===== src/rtl/pipe_stage_skid.sv =====
`default_nettype none
// ============================================================================
// pipe_stage_skid : valid/ready pipeline stage register with optional 2-entry
//                   skid, flush, hold and saturating stall/bubble counters.
// Revision        : 1.0
// ============================================================================
module pipe_stage_skid #(
    parameter int unsigned       WIDTH      = 32,
    parameter int unsigned       SKID       = 1,
    parameter logic [WIDTH-1:0]  BUBBLE_VAL = '0,
    parameter int unsigned       CNTW       = 16
) (
    input  logic             CLK,
    input  logic             nRST,
    input  logic             in_valid,
    output logic             in_ready,
    input  logic [WIDTH-1:0] in_data,
    output logic             out_valid,
    input  logic             out_ready,
    output logic [WIDTH-1:0] out_data,
    input  logic             flush,
    input  logic             hold,
    output logic [CNTW-1:0]  stall_cnt,
    output logic [CNTW-1:0]  bubble_cnt
);

    localparam logic [1:0]      c_st_empty = 2'd0;
    localparam logic [1:0]      c_st_one   = 2'd1;
    localparam logic [1:0]      c_st_full  = 2'd2;
    localparam logic [CNTW-1:0] c_cnt_max  = '1;
    localparam logic [CNTW-1:0] c_cnt_one  = {{(CNTW-1){1'b0}}, 1'b1};

    logic [1:0]       state_q,      state_d;
    logic [WIDTH-1:0] m_data_q,     m_data_d;
    logic [WIDTH-1:0] s_data_q,     s_data_d;
    logic [CNTW-1:0]  stall_cnt_q,  stall_cnt_d;
    logic [CNTW-1:0]  bubble_cnt_q, bubble_cnt_d;

    logic m_valid;
    logic push;
    logic pop;
    logic count_en;

    assign m_valid  = (state_q != c_st_empty);
    assign push     = in_valid && in_ready;
    assign pop      = out_valid && out_ready;
    assign count_en = !flush && !hold;

    // The skid variant decouples in_ready from out_ready; the plain variant
    // passes downstream readiness straight through.
    generate
        if (SKID != 0) begin : g_ready_skid
            assign in_ready = !flush && !hold && (state_q != c_st_full);
        end else begin : g_ready_direct
            assign in_ready = !flush && !hold && (!m_valid || out_ready);
        end
    endgenerate

    always_ff @(posedge CLK or negedge nRST) begin
        if (!nRST) begin
            state_q <= c_st_empty;
        end else begin
            state_q <= state_d;
        end
    end

    always_comb begin
        state_d = state_q;
        if (flush) begin
            state_d = c_st_empty;
        end else if (!hold) begin
            case (state_q)
                c_st_empty: begin
                    if (push) begin
                        state_d = c_st_one;
                    end
                end
                c_st_one: begin
                    if (push && !pop) begin
                        state_d = (SKID != 0) ? c_st_full : c_st_one;
                    end else if (pop && !push) begin
                        state_d = c_st_empty;
                    end
                end
                c_st_full: begin
                    if (pop) begin
                        state_d = c_st_one;
                    end
                end
                default: state_d = c_st_empty;
            endcase
        end
    end

    always_comb begin
        m_data_d = m_data_q;
        s_data_d = s_data_q;
        if (flush) begin
            m_data_d = BUBBLE_VAL;
            s_data_d = BUBBLE_VAL;
        end else if (!hold) begin
            case (state_q)
                c_st_empty: begin
                    if (push) begin
                        m_data_d = in_data;
                    end
                end
                c_st_one: begin
                    if (push && pop) begin
                        m_data_d = in_data;
                    end else if (push) begin
                        s_data_d = in_data;
                    end
                end
                c_st_full: begin
                    if (pop) begin
                        m_data_d = s_data_q;
                        s_data_d = BUBBLE_VAL;
                    end
                end
                default: begin
                    m_data_d = BUBBLE_VAL;
                    s_data_d = BUBBLE_VAL;
                end
            endcase
        end
    end

    // Data stays visible while frozen so a debugger can see the held payload.
    assign out_valid = m_valid && !hold;
    assign out_data  = m_valid ? m_data_q : BUBBLE_VAL;

    always_ff @(posedge CLK or negedge nRST) begin
        if (!nRST) begin
            m_data_q <= BUBBLE_VAL;
        end else begin
            m_data_q <= m_data_d;
        end
    end

    generate
        if (SKID != 0) begin : g_skid_entry
            always_ff @(posedge CLK or negedge nRST) begin
                if (!nRST) begin
                    s_data_q <= BUBBLE_VAL;
                end else begin
                    s_data_q <= s_data_d;
                end
            end
        end else begin : g_no_skid_entry
            logic w_unused_s_data;
            assign s_data_q        = BUBBLE_VAL;
            assign w_unused_s_data = ^s_data_d;
        end
    endgenerate

    always_comb begin
        stall_cnt_d  = stall_cnt_q;
        bubble_cnt_d = bubble_cnt_q;
        if (count_en && m_valid && !out_ready && (stall_cnt_q != c_cnt_max)) begin
            stall_cnt_d = stall_cnt_q + c_cnt_one;
        end
        if (count_en && !m_valid && out_ready && (bubble_cnt_q != c_cnt_max)) begin
            bubble_cnt_d = bubble_cnt_q + c_cnt_one;
        end
    end

    always_ff @(posedge CLK or negedge nRST) begin
        if (!nRST) begin
            stall_cnt_q  <= '0;
            bubble_cnt_q <= '0;
        end else begin
            stall_cnt_q  <= stall_cnt_d;
            bubble_cnt_q <= bubble_cnt_d;
        end
    end

    assign stall_cnt  = stall_cnt_q;
    assign bubble_cnt = bubble_cnt_q;

endmodule
`default_nettype wire

===== config.mk =====
export PLATFORM = ihp-sg13g2
export DESIGN_NAME = pipe_stage_skid
export DESIGN_NICKNAME = d
export VERILOG_FILES = /design/src/rtl/pipe_stage_skid.sv
export SDC_FILE = /design/constraint.sdc
export NUM_CORES = 1
export LEC_CHECK = 0
export CAP_MARGIN = 20
export CORE_MARGIN = 20
export CORE_UTILIZATION = 41
export CTS_CLUSTER_SIZE = 8
export DETAILED_ROUTE_END_ITERATION = 10
export DONT_BUFFER_PORTS = 1
export MAX_ROUTING_LAYER = Metal4
export SKIP_CTS_REPAIR_TIMING = 1
export SYNTH_ARGS = -nofsm -noshare
export SYNTH_HDL_FRONTEND = slang
export SYNTH_SLANG_ARGS = --single-unit

===== constraint.sdc =====
create_clock -name CLK -period 3 [get_ports CLK]
set_clock_uncertainty 0.05 [all_clocks]
set_input_delay 0.15 -clock CLK [delete_from_list [all_inputs] [get_ports CLK]]
set_output_delay 0.15 -clock CLK [all_outputs]
set_load 0.005 [all_outputs]

==> results.yml, run 1 <==
worst_setup_path:
  cp.required_ps: 2800
  cp_cell_sequence: "buf_1 -> or2_1 -> buf_1 -> buf_1 -> buf_1 -> and2_1"
  slowest_delay_ps: 200
  reg2reg_from: "state_q[1]"
  start_kind: "flop"
  worst-path-max-fanout: 8
  end_kind: "primary output"
  rrSetupSlack_ps: 1400
  worstSetupPathType: "flop to primary output"
  crit_buf_inv: 4
  cp_top_family: "buffers and inverters"
  arrival_ps: 1450
  crit_slowest_cell: "dfrbpq_1"
  cpMostUsedCell: "buf_1"
  cp-startpoint: "state_q[0]"
synthesis:
  synth-seq-cells: 98
  synth-simple-area-share: 0.1935
  synth-compound-area-share: 0.05462
  synth_xor_area_frac: 0.02634
  syn_area_um2: 9368
  ys_warn_count: 1
  synth_fp_nets: 548
  synth_comb_area_leader: "simple AND/OR/NAND/NOR gates"
  ys_types: 32
  synth_cells: 510
  ys_seq_area_frac: 0.5125
  avgSynthCellArea_um2: 18.37
  synth_flop_cell: "dfrbpq_1"
  muxShareOfSynthArea: 0.1377
clock_tree:
  cts.sinks: 98
  tritoncts: "done"
  clk_latency_ps: 310
  cts_buffers: 17
  htreeDepth: 4
  clk_path_buf_depth: 2
  cts-root-buf: "buf_8"
  path_clk_slew_ps: 30
global_routing:
  grt_first_pass_wirelength_mm: 25.89
  antenna_found_initial: 0
  grt_use_total: 0.08826
  grt-ovfl-total: 0
  grt_max_degree: 99
  first_global_vias: 3724
min_path:
  hp-class: "primary input to flop"
  worstHoldStart: "out_ready"
final_layout:
  drive_above_1_share: 0.05862
  finish.instance_area_um2: 10690
  antenna_cells: 0
  syn2layout_area_growth_pct: 14.16
  final_nets: 606
timing:
  finalSetupViolations: 0
  period_share: 0.5489
  fmax_mhz: 607.2
  rsz0062_at_grt: "no"
  post-route-min-period_ps: 1647
  tightest_slew_ps: 742.4
  drv_fanout: 4
  slew_headroom: 0.7039
  final_max_slew_viol_count: 0
  holdWs_ps: -11.75
  setup_tns_ps: 0
  hold_violations: 1
die:
  initial_utilization: 0.4216
  pin_count: 104
  die_height_um: 191.2
  rows: 39
  nWellTaps: 0
  dieArea_um2: 36540
  coreArea_um2: 22220
  dieWidth_um: 191.2
detailed_routing:
  ant_nets: 0
  dr.pass1.iters: 4
  drc_errors: 0
  wl_per_cell_um: 31.90
  vias: 3702
  totalWireLength_mm: 18.50
  drt_iter0_drc: 214
  vias_per_cell: 6.383
outcome:
  outcome: "finished, violations left"
  failed_checks: "hold timing, fanout limit"
power_and_ir_drop:
  p_total_mw: 3.414
  peakVddDrop_mv: 1.909
  powerDensity_nw_per_um2: 319.3
  p_leak_nw: 789.2
flow_run:
  drv_cap: 0
placement:
  place_area_um2: 9121
  place.port_buffers: 0
  dp_hpwl_mm: 12.68
  place.gp.congestion: 0.6550
-- registers in the layout, indices dropped and copies added (netlist names) --
name        cells
m_data_q       32
s_data_q       32
state_q         2
bubble_cnt     16
stall_cnt      16
-- worst reg2reg max path: cells and delay by family (launching register included) --
kind	cells	stage delay [ps]
AOI/OAI and AO/OA	2	370
buffers and inverters	3	640
muxes	1	210
DFF	1	220
-- report_power, final --
| group | total [mW] | internal [mW] | switching (mW) |
|---|---|---|---|
| Combinational | 0.228 | 0.122 | 0.106 |
| Sequential | 1.96 | 1.89 | 0.0688 |
| Clock | 1.23 | 0.814 | 0.415 |
| Total | 3.41 | 2.82 | 0.590 |
-- metrics by stage --
step	utilization	hold WS [ps]	cells	worst slack (ps)
floorplan	-	197.0	510	1842
global placement	0.4105	167.1	505	1419
detailed placement	0.4105	167.4	505	1372
CTS	0.4477	-150.9	536	1333
global route	0.4813	1.857	580	1212
finish	0.4813	-11.75	580	1353
-- layout by cell type, fill, tap and decap left out --
cell            n
o21ai_1        36
dlygate4sd3_1  43
nor3_2          6
a221oi_1        1
mux2_2          1
and2_1         68
inv_1          61
mux2_1         70
nand2b_1        6
nor4_2          6
nand4_1         8
and4_1          4
a22oi_1         1
buf_8           1
a21oi_1        12
dfrbpq_1       98
nand3_1         8
nor2_2          2
or2_1           5
nand2_2         1
xor2_1         10
nor2b_1         2
a21o_1          4
nor3_1          8
buf_16         17
nand2_1        49
and3_1          5
nor2_1          7
nor4_1          4
buf_1          28
xnor2_1         7
or3_1           1
-- logic make-up (layout without fill, tap and decap cells) --
family / after synthesis / count (layout)
simple gates: 190 / 190
mux: 71 / 71
compound gates: 54 / 54
buf+inv: 80 / 150
flops: 98 / 98
xor+xnor: 17 / 17
-- per-layer routing --
layer / routed length, um / vias to the layer above / track usage
Metal3: 8293 / 76 / 0.1023
Metal5: 0 / - / -
Metal2: 9648 / 1738 / 0.1583
Metal1: - / 1888 / -
Metal4: 559 / 0 / 0
-- cells in the mapped netlist (7+ instances only) --
master | instances | share of area
xnor2_1 | 7 | 0.011
nor3_1 | 8 | 0.0077
mux2_1 | 70 | 0.14
nand2_1 | 49 | 0.038
dfrbpq_1 | 98 | 0.51
xor2_1 | 10 | 0.015
inv_1 | 47 | 0.027
buf_1 | 10 | 0.0077
buf_4 | 7 | 0.011
buf_2 | 7 | 0.0068
nand3_1 | 8 | 0.0077
nand4_1 | 8 | 0.0093
a21oi_1 | 12 | 0.012
nor2_1 | 7 | 0.0054
o21ai_1 | 36 | 0.035
buf_8 | 9 | 0.023
and2_1 | 68 | 0.066
-- final cells by class --
cell class / instances / area (um^2)
Fill cell: 1260 / 11530
Inverter: 47 / 255.8
Multi-Input combinational cell: 332 / 3861
Clock buffer: 17 / 749.3
Clock inverter: 14 / 76.20
Sequential cell: 98 / 4801
Timing Repair Buffer: 72 / 950.7
-- worst paths after layout --
| path | endpoint | cells after the start |
|---|---|---|
| min | state_q[1] | 3 |
| max | out_data[14] | 6 |
| max in group asynchronous | stall_cnt[6] | 1 |
| min reg2reg | m_data_q[17] | 1 |
| min in group asynchronous | m_data_q[9] | 1 |
| max reg2reg | s_data_q[10] | 6 |
Power figures use the tool's default switching activity.
==> run 2, diff against run 1 <==
==> constraint.sdc (replaced) <==
create_clock -name CLK -period 1.5 [get_ports CLK]
set_clock_uncertainty 0.05 [all_clocks]
set_input_delay 0.075 -clock CLK [delete_from_list [all_inputs] [get_ports CLK]]
set_output_delay 0.075 -clock CLK [all_outputs]
set_load 0.005 [all_outputs]
==> results.yml, run 2 (synthesis gave the netlist of run 1 again) <==
outcome:
  outcome: "finished, violations left"
  failed_checks: "fanout limit"
global_routing:
  grt_use_total: 0.08879
  grt-ovfl-total: 0
  grt_first_pass_wirelength_mm: 26.10
  antenna_found_initial: 0
  first_global_vias: 3722
  grt_max_degree: 99
worst_setup_path:
  worstSetupPathType: "flop to primary output"
  cp_top_family: "buffers and inverters"
  ff2ff_path_depth: 5
  crit_slowest_cell: "dfrbpq_1"
  cp.depth: 6
  crit_buf_inv: 4
  cp.required_ps: 1370
  cp_cell_sequence: "buf_1 -> or2_2 -> buf_8 -> buf_8 -> buf_1 -> and2_1"
  start_kind: "flop"
  slowest_delay_ps: 240
  worst-path-max-fanout: 8
  end_kind: "primary output"
  arrival_ps: 1270
clock_tree:
  clk_path_buf_depth: 2
  cts.sinks: 98
  cts_buffers: 17
  path_clk_slew_ps: 30
  clk_latency_ps: 310
  htreeDepth: 4
  cts-root-buf: "buf_8"
  tritoncts: "done"
min_path:
  min_path_cells: 4
  hp-class: "primary input to flop"
final_layout:
  final_cells: 586
  layout_commonest_cell: "dfrbpq_1"
  antenna_cells: 0
  regArea_um2: 4801
  top_regs: "m_data_q: 32 flops, s_data_q: 32 flops"
  final_nets: 612
  fill_cells: 1232
  multiInputGateArea_um2: 3863
  mostFrequentLayoutCells: "98 x dfrbpq_1, 70 x mux2_1, 68 x and2_1"
  drive_above_1_share: 0.08362
  fin_util: 0.4860
  finish.instance_area_um2: 10800
  syn2layout_area_growth_pct: 15.26
die:
  die_height_um: 191.2
  pin_count: 104
  coreArea_um2: 22220
  dieWidth_um: 191.2
  rows: 39
  dieArea_um2: 36540
  initial_utilization: 0.4216
  nWellTaps: 0
timing:
  hold_violations: 0
  slew_headroom: 0.7287
  period_share: 0.9296
  finalSetupViolations: 0
  drv_fanout: 3
  tightest_slew_ps: 680.1
  post-route-min-period_ps: 1394
  final_max_slew_viol_count: 0
  setup_ws_ps: 105.5
  fmax_mhz: 717.1
placement:
  dp_hpwl_mm: 12.51
  place.port_buffers: 0
  place_area_um2: 9293
  dp.cells: 516
  place.gp.congestion: 0.6600
  post-place-ws_ps: 161.9
power_and_ir_drop:
  peakVddDrop_mv: 13.97
  p_total_mw: 6.834
  switching_share: 0.1722
  seq_power_share: 0.573
  powerDensity_nw_per_um2: 633.0
  p_comb_frac: 0.069
  switchingPower_mw: 1.177
  p_leak_nw: 792.6
  internal_power_mw: 5.657
  pwr-share-clk: 0.358
detailed_routing:
  dr.pass1.iters: 5
  ant_nets: 0
  wl_metal3_mm: 8.010
  wl_per_cell_um: 29.79
  drc_errors: 0
  totalWireLength_mm: 17.46
  vias_per_cell: 6.278
  wl_metal2_mm: 9.245
  vias: 3679
  drt_iter0_drc: 236
  wl_metal4_um: 198
flow_run:
  drv_cap: 0
[run 2: cell types whose count changed in the layout (fill, tap and decap cells not counted)]
cell,previous run,this run
buf_1,28,24
buf_2,0,8
buf_4,0,2
buf_8,1,5
dlygate4sd3_1,43,39
or2_1,5,4
or2_2,0,1
[run 2: cell type report]
cell class,count,share of cell area
Inverter,47,0.02369
Clock buffer,17,0.06940
Timing Repair Buffer,78,0.09746
Multi-Input combinational cell,332,0.3578
Clock inverter,14,0.007058
Sequential cell,98,0.4446
[run 2: stage by stage]
step	hold slack, ps	setup TNS [ps]
detailed placement	97.37	0
global route	28.00	-67.21
floorplan	122.0	0
global placement	92.27	0
CTS	-207.6	-626.7
finish	9.515	0
[run 2: routing by layer]
metal | part of all wire | track usage | vias up
Metal4 | 0.011 | 0 | 0
Metal5 | 0 | - | -
Metal1 | - | - | 1898
Metal3 | 0.46 | 0.1023 | 47
Metal2 | 0.53 | 0.1601 | 1734
[run 2: worst register-to-register path: cells and delay by family, from the launching register on]
| family | cells | stage delay (ps) |
|---|---|---|
| DFF | 1 | 240 |
| xor gates and xnor gates | 1 | 130 |
| and+or+nand+nor | 3 | 640 |
| buffers and inverters | 1 | 170 |
[run 2: final timing paths]
kind	startpoint	to	slack [ps]
setup / recovery	state_q[0]	out_data[17]	110
hold / removal	out_ready	bubble_cnt[4]	10
setup reg to reg	bubble_cnt[1]	bubble_cnt[10]	150
hold reg to reg	stall_cnt[10]	stall_cnt[10]	250
max in group asynchronous	nRST	s_data_q[0]	360
min in group asynchronous	nRST	m_data_q[15]	820
[run 2: power groups by stage]
stage	clock, mW	combinational, mW	sequential, mW
3_3_place_gp	0	0.350	3.94
4_1_cts	2.49	0.360	3.92
6_report	2.45	0.470	3.92
3_5_place_dp	0	0.359	3.95
5_1_grt	2.59	0.522	3.94
2_1_floorplan	0	0.323	3.89
==> run 3, diff against run 2 <==
--- a/config.mk
+++ b/config.mk
@@ -5,6 +5,7 @@
 export SDC_FILE = /design/constraint.sdc
 export NUM_CORES = 1
 export LEC_CHECK = 0
+export ABC_AREA = 1
 export CAP_MARGIN = 20
 export CORE_MARGIN = 20
 export CORE_UTILIZATION = 41
@@ -13,6 +14,7 @@
 export DONT_BUFFER_PORTS = 1
 export MAX_ROUTING_LAYER = Metal4
 export SKIP_CTS_REPAIR_TIMING = 1
+export SLEW_MARGIN = 20
 export SYNTH_ARGS = -nofsm -noshare
 export SYNTH_HDL_FRONTEND = slang
 export SYNTH_SLANG_ARGS = --single-unit
==> results.yml, run 3 <==
outcome:
  outcome: "finished, violations left"
  failed_checks: "hold timing, fanout limit, setup timing"
synthesis:
  synth_cells: 562
  syn_area_um2: 8881
  synth-seq-cells: 98
  ys_seq_area_frac: 0.5406
  avgSynthCellArea_um2: 15.80
  synth_top_area_frac: 0.5406
  synth.most_common_cell: "dfrbpq_1"
  synth_largest_area_cell: "dfrbpq_1"
  synth_fp_nets: 600
  ys_types: 23
  synth_flop_cell: "dfrbpq_1"
  synth_common_cells: "98 x dfrbpq_1, 77 x nand2_1, 74 x o21ai_1"
  ys_warn_count: 1
  netlist_top_cells_area: "dfrbpq_1 54%, o21ai_1 7.6%, nand3_1 6.8%"
worst_setup_path:
  end_kind: "flop"
  cp.required_ps: 1630
  ff2ff_path_depth: 11
  arrival_ps: 1660
  rrSetupSlack_ps: -30
  r2r_end: "stall_cnt[4]"
  worstSetupPathType: "flop to flop"
  start_kind: "flop"
  worst-path-max-fanout: 8
  reg2reg_from: "stall_cnt[1]"
timing:
  period_share: 1.019
  hold_violations: 100
  post-route-min-period_ps: 1529
  rsz0062_at_grt: "yes"
  tightest_slew_ps: 201.9
  final_max_slew_viol_count: 0
  finalSetupViolations: 22
  slew_headroom: 0.9195
  drv_fanout: 1
  setup_ws_ps: -29.22
  holdWs_ps: -163.0
  fmax_mhz: 653.9
final_layout:
  drive_above_1_share: 0.1623
  layout_commonest_cell: "dfrbpq_1"
  final_nets: 716
  regArea_um2: 4815
  mostFrequentLayoutCells: "90 x dfrbpq_1, 74 x o21ai_1, 69 x buf_1"
  multiInputGateArea_um2: 3509
  fill_cells: 1183
  antenna_cells: 0
  top_regs: "m_data_q: 32 flops, s_data_q: 32 flops"
  syn2layout_area_growth_pct: 23.80
placement:
  place.port_buffers: 0
  place.gp.congestion: 0.6529
  dp_hpwl_mm: 13.34
die:
  dieWidth_um: 187.2
  nWellTaps: 0
  die_height_um: 187.2
  rows: 38
  coreArea_um2: 21100
  initial_utilization: 0.4210
  dieArea_um2: 35040
  pin_count: 104
detailed_routing:
  wl_per_cell_um: 26.37
  vias: 4169
  vias_per_cell: 6.042
  ant_nets: 0
  drt_iter0_drc: 216
  dr.pass1.iters: 4
  drc_errors: 0
  totalWireLength_mm: 18.20
clock_tree:
  clk_latency_ps: 300
  tritoncts: "done"
  cts.sinks: 98
  htreeDepth: 4
  cts-root-buf: "buf_8"
  cts_buffers: 17
  path_clk_slew_ps: 30
  clk_path_buf_depth: 2
global_routing:
  grt_max_degree: 99
  grt_use_total: 0.09436
  antenna_found_initial: 0
  grt_first_pass_wirelength_mm: 27.05
  grt-ovfl-total: 0
  first_global_vias: 4057
min_path:
  hp-class: "primary input to asynchronous set/reset pin"
power_and_ir_drop:
  p_leak_nw: 703.9
  peakVddDrop_mv: 8.546
  p_total_mw: 8.737
  powerDensity_nw_per_um2: 794.6
flow_run:
  drv_cap: 0
run 3: cell count changes after synthesis, sizes merged, moves of 9 or more:
cell / delta
a22oi: +31
and2: -67
inv: +9
mux2: -71
nand2: +51
nand3: +59
nor2b: +40
nor4: -10
o21ai: +38
run 3: cell type report:
type | count | share of cell area
inverter | 56 | 0.02871
timing repair buffer | 135 | 0.1391
sequential | 98 | 0.4380
clock buffer | 17 | 0.06815
clock inverter | 14 | 0.006931
multi-input combinational | 370 | 0.3191
run 3: cells by family (layout without fill, tap and decap cells):
logic type | count (synthesis) | in the layout | share of synthesized area
buffers and inverters | 94 | 222 | 0.07253
flip-flops | 98 | 98 | 0.5406
AND/OR/NAND/NOR | 240 | 240 | 0.2378
XOR/XNOR | 16 | 16 | 0.02615
AO/OA/AOI/OAI | 114 | 114 | 0.1229
run 3: worst max-delay path by stage:
stage / depth (start not counted) / startpoint / slack (ps) / to
after global placement: 9 / state_q[1] / 40 / s_data_q[6]
after global routing: 11 / bubble_cnt[1] / -190 / bubble_cnt[6]
final: 11 / stall_cnt[1] / -30 / stall_cnt[4]
after detailed placement: 10 / state_q[1] / -90 / s_data_q[28]
after floorplan: 12 / bubble_cnt[0] / -130 / bubble_cnt[4]
after CTS: 10 / state_q[1] / -130 / s_data_q[30]
run 3: per-layer routing:
metal	GRT usage	vias to the layer above	wire length (um)
Metal5	-	-	0
Metal4	0.0005187	0	326
Metal3	0.1126	56	8158
Metal2	0.1648	1920	9711
Metal1	-	2193	-
run 3: metrics by stage:
step | instance area, um^2 | setup slack (ps) | util | TNS [ps] | std cells
final | 11000 | -29.22 | 0.5212 | -368.9 | 690
after global routing | 11000 | -193.5 | 0.5212 | -4515 | 690
after CTS | 10200 | -131.1 | 0.4834 | -1136 | 644
after detailed placement | 9373 | -92.79 | 0.4443 | -563.6 | 613
after global placement | 9366 | 40.65 | 0.4439 | 0 | 612
after floorplan | 8921 | -125.1 | - | -2637 | 562
run 3: critical path: stages (launching register included):
cell	delay [ps]
dfrbpq_2	190
nand2_2	70
nor3_2	100
nand4_1	180
nor3_2	130
nand4_1	180
nor2b_2	90
nand3_1	120
buf_2	130
buf_8	90
nand3_1	40
nand2_1	50
run 3: report_power, final:
group	total, mW	internal (mW)	switching [mW]
logic	1.70	0.748	0.956
registers	4.62	4.41	0.213
clock network	2.41	1.62	0.791
